$ cat src/rtl/microbot_pkg.sv
// Shared definitions for the microbot controller.
// Contents: controller state encoding, seven-segment patterns per state,
// default phase lengths, and the motor-direction decode used by the top.
package microbot_pkg;

   typedef enum logic [2:0] {
      S_IDLE,
      S_FORWARD,
      S_TURN_LEFT,
      S_TURN_RIGHT,
      S_REVERSE,
      S_GRAB,
      S_HALT
   } state_t;

   // Segment patterns, bit0 = a ... bit6 = g, active high
   localparam logic [6:0] SEG_IDLE       = 7'h3F;  // "0"
   localparam logic [6:0] SEG_FORWARD    = 7'h06;  // "1"
   localparam logic [6:0] SEG_TURN_LEFT  = 7'h5B;  // "2"
   localparam logic [6:0] SEG_TURN_RIGHT = 7'h4F;  // "3"
   localparam logic [6:0] SEG_REVERSE    = 7'h66;  // "4"
   localparam logic [6:0] SEG_GRAB       = 7'h6D;  // "5"
   localparam logic [6:0] SEG_HALT       = 7'h79;  // "E"

   localparam int unsigned DEFAULT_TURN_CYCLES    = 16;
   localparam int unsigned DEFAULT_REVERSE_CYCLES = 8;
   localparam int unsigned DEFAULT_GRAB_CYCLES    = 4;

   localparam int unsigned TIMER_W = 16;

   // Returns {right_rev, right_fwd, left_rev, left_fwd} before PWM gating
   function automatic logic [3:0] motor_dir(state_t s);
      logic [3:0] m;
      m = '0;
      case (s)
         S_FORWARD:    m = 4'b0101;
         S_TURN_LEFT:  m = 4'b0110;
         S_TURN_RIGHT: m = 4'b1001;
         S_REVERSE:    m = 4'b1010;
         default:      m = '0;
      endcase
      return m;
   endfunction

endpackage

$ cat src/rtl/seg7_state_decoder.sv
// Seven-segment decoder: shows the controller state as a digit.
// Ports:
//   state    - current controller state
//   segments - a..g pattern (bit0 = a), active high
module seg7_state_decoder
   import microbot_pkg::*;
(
   input  state_t     state,
   output logic [6:0] segments
);

   always_comb begin
      segments = SEG_IDLE;
      case (state)
         S_IDLE:       segments = SEG_IDLE;
         S_FORWARD:    segments = SEG_FORWARD;
         S_TURN_LEFT:  segments = SEG_TURN_LEFT;
         S_TURN_RIGHT: segments = SEG_TURN_RIGHT;
         S_REVERSE:    segments = SEG_REVERSE;
         S_GRAB:       segments = SEG_GRAB;
         S_HALT:       segments = SEG_HALT;
         default:      segments = SEG_HALT;
      endcase
   end

endmodule

$ cat src/rtl/tt_um_controlador_microbots.sv
// Microbot motion controller: Moore FSM driving two PWM-gated motors,
// a state digit on a seven-segment display and a 4-bit grab counter.
// Ports:
//   clk, rst_n - clock, synchronous active-low reset
//   ena        - design-selected flag (unused)
//   ui_in      - [0] start [1] stop [2] obstacle_left [3] obstacle_right
//                [4] target [7:5] speed
//   uo_out     - [6:0] segments a..g, [7] moving
//   uio_in     - unused
//   uio_out    - [0] left_fwd [1] left_rev [2] right_fwd [3] right_rev
//                [7:4] grab_count
//   uio_oe     - constant all-ones
module tt_um_controlador_microbots
   import microbot_pkg::*;
#(
   parameter int unsigned TURN_CYCLES    = DEFAULT_TURN_CYCLES,
   parameter int unsigned REVERSE_CYCLES = DEFAULT_REVERSE_CYCLES,
   parameter int unsigned GRAB_CYCLES    = DEFAULT_GRAB_CYCLES
)(
   input  logic       clk,
   input  logic       rst_n,
   input  logic       ena,
   input  logic [7:0] ui_in,
   output logic [7:0] uo_out,
   input  logic [7:0] uio_in,
   output logic [7:0] uio_out,
   output logic [7:0] uio_oe
);

   localparam logic [TIMER_W-1:0] TURN_LAST    = TIMER_W'(TURN_CYCLES - 1);
   localparam logic [TIMER_W-1:0] REVERSE_LAST = TIMER_W'(REVERSE_CYCLES - 1);
   localparam logic [TIMER_W-1:0] GRAB_LAST    = TIMER_W'(GRAB_CYCLES - 1);

   logic       start, stop, obstacle_left, obstacle_right, target;
   logic [2:0] speed;

   assign start          = ui_in[0];
   assign stop           = ui_in[1];
   assign obstacle_left  = ui_in[2];
   assign obstacle_right = ui_in[3];
   assign target         = ui_in[4];
   assign speed          = ui_in[7:5];

   state_t               state, state_next;
   logic [TIMER_W-1:0]   timer, timer_next;
   logic                 grab_done;
   logic [2:0]           pwm_cnt;
   logic                 pwm_on;
   logic [3:0]           grab_count;
   logic [6:0]           segments;
   logic                 moving;
   logic [3:0]           motors;

   always_ff @(posedge clk) begin
      if (!rst_n) begin
         state      <= S_IDLE;
         timer      <= '0;
         pwm_cnt    <= '0;
         pwm_on     <= 1'b0;
         grab_count <= '0;
      end else begin
         state   <= state_next;
         timer   <= timer_next;
         pwm_cnt <= pwm_cnt + 3'd1;
         pwm_on  <= (pwm_cnt <= speed);
         if (grab_done)
            grab_count <= grab_count + 4'd1;
      end
   end

   // Timer counts up from 0 on entry; leaving when it reaches N-1 gives N cycles
   always_comb begin
      state_next = state;
      timer_next = '0;
      grab_done  = 1'b0;
      if (stop) begin
         state_next = S_HALT;
      end else begin
         case (state)
            S_IDLE:
               if (start) state_next = S_FORWARD;
            S_FORWARD: begin
               if (target)                             state_next = S_GRAB;
               else if (obstacle_left && obstacle_right) state_next = S_REVERSE;
               else if (obstacle_left)                 state_next = S_TURN_RIGHT;
               else if (obstacle_right)                state_next = S_TURN_LEFT;
            end
            S_TURN_LEFT, S_TURN_RIGHT: begin
               if (timer == TURN_LAST) state_next = S_FORWARD;
               else                    timer_next = timer + 1'b1;
            end
            S_REVERSE: begin
               if (timer == REVERSE_LAST) state_next = S_TURN_LEFT;
               else                       timer_next = timer + 1'b1;
            end
            S_GRAB: begin
               if (timer == GRAB_LAST) begin
                  state_next = S_IDLE;
                  grab_done  = 1'b1;
               end else begin
                  timer_next = timer + 1'b1;
               end
            end
            S_HALT:
               if (!start) state_next = S_IDLE;
            default:
               state_next = S_HALT;
         endcase
      end
   end

   seg7_state_decoder u_seg (
      .state    (state),
      .segments (segments)
   );

   assign moving = (state == S_FORWARD) || (state == S_TURN_LEFT) ||
                   (state == S_TURN_RIGHT) || (state == S_REVERSE);
   assign motors = motor_dir(state) & {4{pwm_on}};

   assign uo_out  = {moving, segments};
   assign uio_out = {grab_count, motors};
   assign uio_oe  = '1;

   logic unused;
   assign unused = &{1'b0, ena, uio_in};

endmodule

$ cat config.mk
export PLATFORM = ihp-sg13g2
export DESIGN_NAME = tt_um_controlador_microbots
export DESIGN_NICKNAME = d
export VERILOG_FILES = /design/src/rtl/microbot_pkg.sv /design/src/rtl/seg7_state_decoder.sv /design/src/rtl/tt_um_controlador_microbots.sv
export SDC_FILE = /design/constraint.sdc
export NUM_CORES = 1
export LEC_CHECK = 0
export BUFFER_PORTS_ARGS = -buffer_cell sg13g2_buf_2
export CAP_MARGIN = 20
export CORE_MARGIN = 20
export CORE_UTILIZATION = 55
export CTS_CLUSTER_DIAMETER = 60
export DETAILED_ROUTE_END_ITERATION = 8
export PLACE_DENSITY = 0.82
export SYNTH_ARGS = -nofsm -noshare
export SYNTH_HDL_FRONTEND = slang
export SYNTH_HIERARCHICAL = 1
export SYNTH_SLANG_ARGS = --single-unit
$ cat constraint.sdc
create_clock -name clk -period 1.3 [get_ports clk]
set_input_delay 0.065 -clock clk [delete_from_list [all_inputs] [get_ports clk]]
set_output_delay 0.065 -clock clk [all_outputs]
set_load 0.02 [all_outputs]
After elaboration in Yosys (flattened, before gate mapping). Index checks and enable logic that the tools add are counted.

Register bits after elaboration: 27. Latch bits: 0. RAM bits: 0. ROM bits: 0. Input bits: 19. Output and inout bits: 24. Word-level logic and storage cells: 62. Memories: 0.

$add $sub $neg: 3. Multiply operators: 0. Div/mod/pow operators: 0. Magnitude comparators: 1. Eq/ne operators: 21. Shift-type cells: 0. Mux-type cells: 20. Bitwise gates (word level): 2. Reduce and logical (&&, ||, !) cells: 9.

Operator list (count): 16-bit two-way mux (3); 16-bit case mux with 3 select lines (1); 7-bit case mux with 6 select lines (1); 3-bit two-way mux (10); 3-bit case mux with 6 select lines (1); 16-bit by 1-bit adder with 16-bit output, second input constant (1); 16-bit by 2-bit == test with 1-bit output, second input constant (1); 16-bit by 3-bit == test with 1-bit output, second input constant (1); 16-bit by 4-bit == test with 1-bit output, second input constant (1); 4-bit case mux with 4 select lines (1); 3-bit != test, second input constant (5); 6-bit AND reduction (2); 2-bit != test, second input constant (5); 3-bit == test, second input constant (3); 3-bit by 2-bit == test with 1-bit output, second input constant (2); 6-bit != test, second input constant (1); 5-bit != test, second input constant (1); 4-bit by 1-bit adder with 4-bit output, second input constant (1); 4-bit AND (1); 2-bit OR reduction (2); 3-bit by 1-bit adder with 3-bit output, second input constant (1); 3-bit by 1-bit == test with 1-bit output, second input constant (1); 3-bit less-or-equal comparator (1); 3-bit zero test (1); other kinds (4) (8).

Longest topological paths before layout. Gate-level depths: netlist of run 1.

Depth in word-level cells: 6. Gate-level depth with buffers: 6.

Hierarchy. Netlist of run 1, hierarchy kept.

Modules (own cells, without submodules): tt_um_controlador_microbots (times used 1, cells an instance 190, area an instance 2913.9 um2); seg7_state_decoder (times used 1, cells an instance 11, area an instance 101.6 um2).

Worst setup path after synthesis of run 1. Ideal clock, no wire load.

Path type: register to register. Start: register timer[2]. End: register timer[14]. Setup time: 121 ps. Data arrival time: 1071 ps. Slack: 109 ps. Cell stages (with the launch flop): 6. Buffers on the path: 0. Period minus slack after synthesis: 1191 ps. Cells stage by stage: dfrbpq_1 nand4_1 nor4_2 nand4_1 xor2_1 nor2_2.

Cells in the longest elaborated chain, start to end: 3.

RTL lines: start, declared (RTL line tt_um_controlador_microbots.sv:45) `logic [TIMER_W-1:0] timer, timer_next;`; start signal, assigned (RTL line tt_um_controlador_microbots.sv:63) `timer <= timer_next;`; 16-bit by 1-bit adder with 16-bit output, or another cell as far along (RTL line tt_um_controlador_microbots.sv:90, tt_um_controlador_microbots.sv:94, tt_um_controlador_microbots.sv:101); 16-bit two-way mux, on equally long branches (RTL line tt_um_controlador_microbots.sv:97, tt_um_controlador_microbots.sv:89, tt_um_controlador_microbots.sv:93); 16-bit case mux with 3 select lines (*) (RTL line tt_um_controlador_microbots.sv:79) `case (state)`.

Every way passes the cells marked *; elsewhere a longest branch is shown, timed or not. A chain may end at the register's enable or synchronous reset.

Worst setup path after layout of run 1.
Start: register timer[5]. End: register state[2].

Cells in the longest elaborated chain, start to end: 3.

RTL lines: 16-bit by 2-bit == test with 1-bit output, or another cell as far along (RTL line tt_um_controlador_microbots.sv:97) `if (timer == GRAB_LAST) begin`; 3-bit != test (no line); 6-bit AND reduction (no line) (*); end signal, assigned (RTL line tt_um_controlador_microbots.sv:62) `state <= state_next;`; end, declared (RTL line tt_um_controlador_microbots.sv:44) `state_t state, state_next;`.

Marked as above.

==> results.md, run 1 <==
* Outcome: complete, no violations
* Largest cells by area after synthesis: dfrbpq_1 44%, nor2_1 6.7%, xnor2_1 6.3%, xor2_1 4.8%, o21ai_1 4.2%
* Layout Skew at 0.00605 ns
* Count of final setup violators at 0
* Cell depth of the worst hold path at 3
* Tightest Hold Check Type: input port to flip-flop
* Pre-antenna DRT Iters at 4
* Synth warn at 4
* Worst skew pair latency at 0.19 ns
* Post-DR wirelength/cell at ~18 um
* DR vias at roughly 1400
* Critical path capture point type: flip-flop
* Initial antenna violation count at 0
* Worst EP required at around 1.4 ns
* Die width at ~110 um
* Share of cells above drive strength 1 at between 10% and 20%
* Library cells used by synthesis at 27
* Vias in the first global route at about 1500
* Compound-Gate Fraction of Synth Area at 7.16%
* Hpwl dp at 3920 um
* Area growth syn-to-layout at 21.1%
* Main combinational cell family by area after synthesis: simple AND/OR/NAND/NOR gates
* Tap Count at 0
* Hold endpoint: pwm_on
* Crit Path Max Fanout at 4
* #FFs+latches synth at 27
* Most common cell in the netlist: nor2_1
* Combinational share of power at between 30% and 40%
* Hold Startpoint: rst_n
* RSZ-0062 raised after global routing: yes
* Routed Antenna Nets at 0
* Gr ovfl total at 0
* Proportion of synthesized area in mux cells at 1.81%
* 1st-iter DRT viols at between 40 and 50
* WHS at about 0.057 ns
* Clock power frac at about an eighth
* FP Rows at 18
* Synth Area per Inst at 15.0 um^2
* Setup tns final at 0 ns
* First-pass GRT wire length at approximately 8300 um
* Ys flop type: dfrbpq_1
* Die H at 114 um
* Clock Path Buffers at 2
* Critical path's largest stage delay at between 0.2 and 0.25 ns
* Gate Count Post-Synth at ~200
* Commonest cells post-synth: 28 x nor2_1, 27 x dfrbpq_1, 16 x buf_1
* Slew at the pin with the worst max-slew slack at approximately 0.22 ns
* Max-fanout violation count at 0
* Wire length on Metal2 at around 2800 um
* Routed wire length at ~5000 um
* Max-cap violations at 0
* R2R Setup Slk at between 0.1 and 0.15 ns
* Pwr Density at around 650 nW/um^2
* Critical R2R Capture: state[2]
* Leak Pwr at 96.0 nW
* Average vias per placed instance at 5.17
* Post-Syn Area at ~3000 um^2
* Setup crit start kind: flip-flop
* Core Area at 5000 um^2
* Number of port buffers at 25
* Int Power at around 1.7 mW
* GP Congestion at 0.486
* Synth top area share at around 44%
* Sw Share at 28.6%
* Synth area leader: dfrbpq_1
* # fillers at between 200 and 300
* Reg2reg path depth at 6
* Reg clk slew, reported paths at roughly 0.050 ns
* Simple-gate share of the synthesized area at 29.3%
* H-tree depth at 2
* Slowest CP cell: nor4_2
* Antenna diodes at 0
* Maximum clock rate at about 830 MHz
* Sequential fraction of the synthesis area at a little over two fifths
* Clock Sinks at 27
* Die footprint at between 10000 and 15000 um^2
* Critical path type: flip-flop to flip-flop
* Worst path cell trace: nor4_2 > buf_1 > nand2_1 > o21ai_1 > nand4_1 > mux2_1
* Slew Limit Fails at 0
* Starting Density at 60.3%
* Root Driver: buf_4
* DRC viols at 0
* Hold-fix buffers, CTS at 0
* Flop pwr share at between 50% and 60%
* Worst reg2reg startpoint: timer[5]
* Layout Nets at between 200 and 300
* Period minus WS final at 1.20 ns
* Crit path DAT at about 1.3 ns
* Design Power at approximately 2.4 mW
* CTS tree: built
* Peak supply drop at between 8 and 9 mV
* Gr usage total at about 5.7%
* CTS Buf Count at 5
* Metal3 wire len at 2110 um
* Fin crit share at about 92%
* Sw Pwr at just under 700 uW
* Metal4 WL at 136 um
* Relative slew slack at between 90% and 100%
* XOR/XNOR share of the synthesized area at ~11%
* Pin count of the biggest net entering global routing at 9
* Final hold vios at 0
* I/O pin cnt at 43
layer usage:
metal / share of wire (%) / vias to the layer above / GRT usage [%]
Metal3: 42 / 16 / 8.69
Metal5: 0 / - / 0
Metal4: 2.7 / 0 / 0.339
Metal2: 55 / 612 / 14.4
Metal1: - / 795 / -
how the worst max path moves through the flow:
stage | start | slack [ns] | depth (start not counted) | to
2_1_floorplan | timer[2] | 0.11 | 5 | timer[14]
3_5_place_dp | timer[12] | 0.08 | 6 | grab_count[3]
5_1_grt | timer[4] | -0.01 | 6 | state[1]
4_1_cts | timer[12] | 0.02 | 6 | grab_count[3]
6_report | timer[5] | 0.10 | 6 | state[2]
3_3_place_gp | timer[12] | 0.1 | 5 | state[1]
registers in the layout (all words and copies together) (netlist names):
name        flops
timer          16
grab_count      4
pwm_cnt         3
state           3
pwm_on          1
placed cells by master (no fill, tap or decap), types with 3 or more instances in the layout:
master,instances
tiehi,35
nor2_1,28
buf_2,27
dfrbpq_1,25
buf_1,23
inv_1,16
o21ai_1,14
xnor2_1,13
nand2_1,10
xor2_1,10
and2_1,8
nand4_1,8
nor3_1,7
nor2b_1,6
a21oi_1,6
nor4_2,5
nand3_1,5
buf_4,5
nand2b_1,3
nor4_1,3
mux2_1,3
through the flow:
stage	cell area (um^2)	instances	setup slack (ns)	util, %
CTS	3600	271	0.0204	72.1
detailed placement	3530	265	0.0793	70.6
global route	3650	275	-0.0141	73.1
floorplan	3260	235	0.109	-
finish	3650	275	0.101	73.1
global placement	3530	265	0.0981	70.6
area by class of cell:
cell class | instances | area [um^2] | share of cell area (%)
multi-input combinational | 142 | 1500 | 41.1
sequential | 27 | 1330 | 36.3
timing repair buffer | 50 | 412 | 11.3
tie | 35 | 254 | 6.96
inverter | 15 | 81.6 | 2.24
clock buffer | 5 | 72.6 | 1.99
clock inverter | 1 | 5.44 | 0.149
cells by family after synthesis:
kind of cell,after synthesis
xor+xnor,23
other cells,1
buf+inv,31
simple gates,93
compound gates,23
flops,27
mux,3
repair_timing:
action                                  4_1_cts  5_1_grt
resized for setup                             0        4
endpoints found under the hold margin         0        0
endpoints found under the setup margin        0        8
setup buffers                                 0        4
worst max-delay path, delay by kind of cell, from the launching register on:
family | cells | cell delay, ns
AO/OA/AOI/OAI | 1 | 0.11
AND/OR/NAND/NOR | 3 | 0.47
buffers and inverters | 1 | 0.13
flip-flops | 1 | 0.20
multiplexers | 1 | 0.18
power groups by stage:
stage	Sequential (mW)	Combinational (mW)	Clock (mW)
finish	1.22	0.848	0.315
global route	1.23	0.948	0.353
CTS	1.22	0.853	0.325
detailed placement	1.24	0.842	0
global placement	1.24	0.835	0
floorplan	1.26	0.579	0
(Power assumes the default switching activity.)
==> run 2: changes to the inputs <==
--- a/config.mk
+++ b/config.mk
@@ -7,11 +7,14 @@
 export LEC_CHECK = 0
 export BUFFER_PORTS_ARGS = -buffer_cell sg13g2_buf_2
 export CAP_MARGIN = 20
+export CELL_PAD_IN_SITES_DETAIL_PLACEMENT = 1
+export CELL_PAD_IN_SITES_GLOBAL_PLACEMENT = 2
 export CORE_MARGIN = 20
-export CORE_UTILIZATION = 55
+export CORE_UTILIZATION = 34
 export CTS_CLUSTER_DIAMETER = 60
 export DETAILED_ROUTE_END_ITERATION = 8
-export PLACE_DENSITY = 0.82
+export PLACE_DENSITY_LB_ADDON = 0.1
+export REMOVE_ABC_BUFFERS = 1
 export SYNTH_ARGS = -nofsm -noshare
 export SYNTH_HDL_FRONTEND = slang
 export SYNTH_HIERARCHICAL = 1
==> run 2 against run 1 <==
  * Sequential share of layout area decreased by 0.58 points
  * Sequential cell count unchanged
  * Worst setup slack improved by 0.011 ns
  * Wire length increased by 14%
  * Utilization decreased by 29 points
==> results.md, run 2 (same netlist as run 1, synthesis figures left out) <==
* Clock Sinks at 27
* DRC viols at 0
* Worst EP required at around 1.4 ns
* First-pass GRT wire length at roughly 9200 um
* Setup tns final at 0 ns
* Die width at 134 um
* Hold Startpoint: rst_n
* Critical path type: flip-flop to flip-flop
* Hpwl dp at ~4600 um
* Post-DR wirelength/cell at 20.2 um
* Top reg by flops: timer
* GP Congestion at approximately 0.49
* Maximum clock rate at between 800 and 900 MHz
* Initial antenna violation count at 0
* Gr ovfl total at 0
* Grt Metal4 use at less than 1%
* Hold endpoint: pwm_on
* Routed Antenna Nets at 0
* Worst reg2reg startpoint: timer[8]
* Core Area at about 8500 um^2
* Die H at between 100 and 150 um
* Slew at the pin with the worst max-slew slack at approximately 0.20 ns
* Layer with the highest usage: Metal2
* Count of final setup violators at 0
* Peak supply drop at ~5.3 mV
* CTS tree: built
* R2R Setup Slk at approximately 0.11 ns
* GR Layer Usage Metal3 at ~7.6%
* Pre-antenna DRT Iters at 4
* Relative slew slack at between 90% and 100%
* Area growth syn-to-layout at 22.9%
* Instance area at placement at around 3600 um^2
* Tightest Hold Check Type: input port to flip-flop
* Leak Pwr at 282 nW
* Vias in the first global route at 1561
* Pwr Density at 662 nW/um^2
* Fin crit share at between 90% and 100%
* Starting Density at between 30 and 40%
* Slew Limit Fails at 0
* 1st-iter DRT viols at 38
* DR vias at about 1400
* # fillers at around 640
* RSZ-0062 raised after global routing: no
* Die footprint at 18000 um^2
* Average vias per placed instance at between 5 and 6
* Routing usage on Metal2 at approximately 11%
* Clock Path Buffers at 2
* H-tree depth at 2
* Routed wire length at between 5000 and 6000 um
* Critical R2R Capture: state[1]
* Top Registers: timer: 16 flops, grab_count: 4 flops
* I/O pin cnt at 43
* Gr usage total at around 4.5%
* FP Rows at 24
* Layout Nets at 302
* Tap Count at 0
* Share of cells above drive strength 1 at 16.0%
* Reg2reg path depth at 6
* Commonest non-fill, non-tap cells in the layout: 35 x tiehi, 30 x buf_2, 28 x nor2_1
* Most common cell after layout, fill and taps aside: tiehi
* Period minus WS final at between 1 and 1.5 ns
* Reg clk slew, reported paths at 0.05 ns
* Final hold vios at 0
* Crit Path Max Fanout at 4
* Worst skew pair latency at 0.20 ns
* Root Driver: buf_4
* Max-fanout violation count at 0
* Setup crit start kind: flip-flop
* Critical path capture point type: flip-flop
* Final Instance Area at 3710 um^2
* Max reg flops at 16
* Crit path DAT at approximately 1.3 ns
* Hold-fix buffers, CTS at 0
* Layout Skew at approximately 0.0033 ns
* Max-cap violations at 0
* Number of port buffers at 25
* CTS Buf Count at 5
* Outcome: complete, no violations
* Cell depth of the worst hold path at 3
* Antenna diodes at 0
* Pin count of the biggest net entering global routing at 9
-- run 2: cell types whose count changed in the layout (fill, tap and decap cells not counted) --
cell,change
buf_1,+4
dfrbpq_2,-1
dfrbpq_1,+1
buf_2,+3
-- run 2: layer usage --
metal	routed length [um]	part of all wire, %
Metal4	21	0.37
Metal3	2710	47
Metal5	0	0
Metal2	2980	52
-- run 2: power by group --
part | switching, mW | internal (mW)
Sequential | 0.0525 | 1.20
Combinational | 0.485 | 0.388
Clock | 0.187 | 0.145
Total | 0.725 | 1.73
-- run 2: cell type report --
| type | instances | area (um^2) | area share (%) |
|---|---|---|---|
| multi-input combinational | 142 | 1500 | 40.5 |
| sequential | 27 | 1320 | 35.7 |
| timing repair buffer | 57 | 468 | 12.6 |
| tie | 35 | 254 | 6.86 |
| inverter | 15 | 81.6 | 2.20 |
| clock buffer | 5 | 72.6 | 1.96 |
| clock inverter | 1 | 5.44 | 0.147 |
-- run 2: worst max path at each step --
stage / from / to / depth (start not counted)
after CTS: timer[8] / state[1] / 5
final: timer[8] / state[1] / 6
after floorplan: state[2] / grab_count[3] / 5
after global routing: timer[4] / state[1] / 6
after global placement: timer[5] / state[1] / 5
after detailed placement: timer[8] / state[1] / 5
-- run 2: worst max-delay path, stage by stage, from the launching register on --
cell and delay [ns]:
dfrbpq_1 0.19, nor4_2 0.22, nand4_1 0.16, o21ai_1 0.13, nand4_1 0.12, buf_2 0.11
mux2_1 0.14
-- run 2: through the flow --
step	worst slack [ns]	utilization, %	total power [mW]	hold WS, ns	instances
4_1_cts	0.0271	43.2	2.47	0.0367	279
6_report	0.112	43.6	2.45	0.0485	282
2_1_floorplan	0.0839	-	1.79	0.152	219
5_1_grt	0.0103	43.6	2.60	0.0484	282
3_5_place_dp	0.0500	42.3	2.13	0.255	273
3_3_place_gp	0.0564	42.3	2.13	0.252	273
-- run 2: timing repair --
action                     4_1_cts  5_1_grt
setup buffers                    0        3
resized for setup                0        2
setup endpoints to repair        0        8
==> run 3: changes to the inputs <==
--- a/config.mk
+++ b/config.mk
@@ -7,13 +7,11 @@
 export LEC_CHECK = 0
 export BUFFER_PORTS_ARGS = -buffer_cell sg13g2_buf_2
 export CAP_MARGIN = 20
-export CELL_PAD_IN_SITES_DETAIL_PLACEMENT = 1
-export CELL_PAD_IN_SITES_GLOBAL_PLACEMENT = 2
 export CORE_MARGIN = 20
-export CORE_UTILIZATION = 34
+export CORE_UTILIZATION = 55
 export CTS_CLUSTER_DIAMETER = 60
 export DETAILED_ROUTE_END_ITERATION = 8
-export PLACE_DENSITY_LB_ADDON = 0.1
+export PLACE_DENSITY = 0.82
 export REMOVE_ABC_BUFFERS = 1
 export SYNTH_ARGS = -nofsm -noshare
 export SYNTH_HDL_FRONTEND = slang
==> run 3 against run 2 <==
  * Sequential share of layout area up 0.76 points
  * Design area down 2.2%
  * Power down 2.8%
  * Count of clock-buffer cells in the layout unchanged
  * Clock skew up 0.00073 ns
  * Wire length down 15%
  * Final cell count down 3.2%
  * Via count down 3.3%
  * Non-clock buffer count down 9
  * Die area down 28%
  * Highest routed layer unchanged
==> results.md, run 3 (same netlist as run 1, synthesis figures left out) <==
* Slowest CP cell: nor4_2
* DR top layer: Metal4
* Setup tns final at 0 ns
* Commonest non-fill, non-tap cells in the layout: 35 x tiehi, 28 x nor2_1, 28 x buf_2
* CTS tree: built
* Routed Antenna Nets at 0
* Worst path cell trace: nor4_2 > nand4_1 > o21ai_1 > nand4_1 > mux2_1
* Worst setup margin at between 0.06 and 0.07 ns
* Crit Path Max Fanout at 5
* Area growth syn-to-layout at 20.2%
* DR vias at 1391
* Most common cell after layout, fill and taps aside: tiehi
* Pwr Density at 658 nW/um^2
* H-tree depth at 2
* Initial antenna violation count at 0
* Pin count of the biggest net entering global routing at 9
* Top reg by flops: timer
* Pre-antenna DRT Iters at 4
* Setup crit start kind: flip-flop
* 1st-iter DRT viols at 69
* Final hold vios at 0
* Outcome: complete, no violations
* Critical path's largest stage delay at ~0.23 ns
* Clock Sinks at 27
* Critical path capture point type: flip-flop
* Gr ovfl total at 0
* Gr usage total at 5.63%
* Die H at roughly 110 um
* Vias in the first global route at between 1000 and 1500
* Hpwl dp at around 4000 um
* Slew at the pin with the worst max-slew slack at about 0.24 ns
* Average vias per placed instance at 5.10
* Post-Place Setup Slack at around 0.064 ns
* Sw Pwr at between 600 and 700 uW
* Layout Nets at between 200 and 300
* Number of port buffers at 25
* Post-DR wirelength/cell at 17.8 um
* Root Driver: buf_4
* Critical path type: flip-flop to flip-flop
* Peak supply drop at around 6.7 mV
* Flop pwr share at between 50 and 60%
* Tap Count at 0
* Relative slew slack at between 90% and 100%
* Share of cells above drive strength 1 at between 15 and 20%
* Clock Path Buffers at 2
* CP most frequent cell: nand4_1
* Worst skew pair latency at between 0.15 and 0.2 ns
* Slew Limit Fails at 0
* Max reg flops at 16
* Layout Skew at between 0.003 and 0.004 ns
* Top Registers: timer: 16 flops, grab_count: 4 flops
* Metal4 WL at approximately 79 um
* Die footprint at between 10000 and 15000 um^2
* Period minus WS final at ~1.2 ns
* Starting Density at between 60% and 70%
* Maximum clock rate at just over 800 MHz
* Max-cap violations at 0
* Antenna diodes at 0
* DRC viols at 0
* Leak Pwr at 102 nW
* I/O pin cnt at 43
* Fin crit share at between 90% and 100%
* Metal3 wire len at 2030 um
* Sw Share at between 20% and 30%
* Worst EP required at roughly 1.4 ns
* Reg clk slew, reported paths at ~0.050 ns
* Crit path DAT at roughly 1.3 ns
* Core Area at approximately 5000 um^2
* GP Congestion at roughly 0.47
* Combinational share of power at between 30% and 40%
* FP Rows at 18
* RSZ-0062 raised after global routing: no
* Int Power at 1.71 mW
* Die width at between 100 and 150 um
* CTS Buf Count at 5
* Max-fanout violation count at 0
* Routed wire length at slightly below 5000 um
* Count of final setup violators at 0
* Clock power frac at 12.9%
* Wire length on Metal2 at about 2800 um
* First-pass GRT wire length at ~8000 um
* Tightest Hold Check Type: input port to flip-flop
## run 3: cell count changes in the layout (fill, tap and decap cells not counted)
cell and delta:
buf_1 -7, buf_2 -2, dfrbpq_1 +1, dfrbpq_2 -1, nor4_1 +1, nor4_2 -1
## run 3: final cells by class
type / instances / area, um^2
tie cells: 35 / 254
multi-input cells: 142 / 1490
inverters: 15 / 81.6
flip-flops and latches: 27 / 1320
repair buffers: 48 / 399
clock inverters: 1 / 5.44
clock buffers: 5 / 72.6
fillers: 248 / 1370
## run 3: worst paths after layout
check / startpoint / end / slack, ns / cells past startpoint
max reg2reg: timer[12] / state[2] / 0.07 / 5
min reg2reg: pwm_cnt[0] / pwm_cnt[0] / 0.31 / 1
min: rst_n / pwm_on / 0.06 / 3
max: timer[12] / state[2] / 0.07 / 5
## run 3: worst max-delay path: cells and delay by family, from the launching register on
kind	cells	cell delay (ns)
simple gates	3	0.59
flops	1	0.22
mux	1	0.18
compound gates	1	0.13
## run 3: per-stage QoR
step	hold WS (ns)	std cells	cell area [um^2]	total power, mW	util [%]
2_1_floorplan	0.152	219	3150	1.79	-
3_3_place_gp	0.252	264	3520	2.08	70.5
3_5_place_dp	0.261	264	3520	2.09	70.5
6_report	0.0613	273	3620	2.39	72.5
5_1_grt	0.0622	273	3620	2.52	72.5
4_1_cts	0.0497	270	3600	2.40	72.0
## run 3: power groups by stage
stage	registers [mW]	clock network, mW	logic [mW]
2_1_floorplan	1.30	0	0.496
3_3_place_gp	1.24	0	0.843
3_5_place_dp	1.24	0	0.849
4_1_cts	1.23	0.320	0.856
5_1_grt	1.23	0.347	0.942
6_report	1.23	0.308	0.850
## run 3: repair_timing
action | in CTS | in global routing
setup endpoints to repair | 0 | 5
gates resized for setup | 0 | 0
hold buffers | 0 | 0
setup buffers | 0 | 3
## run 3: per-layer routing
metal,up-vias,global-route usage (%)
Metal1,796,-
Metal2,584,15.0
Metal3,11,8.40
Metal4,0,0
Metal5,-,0
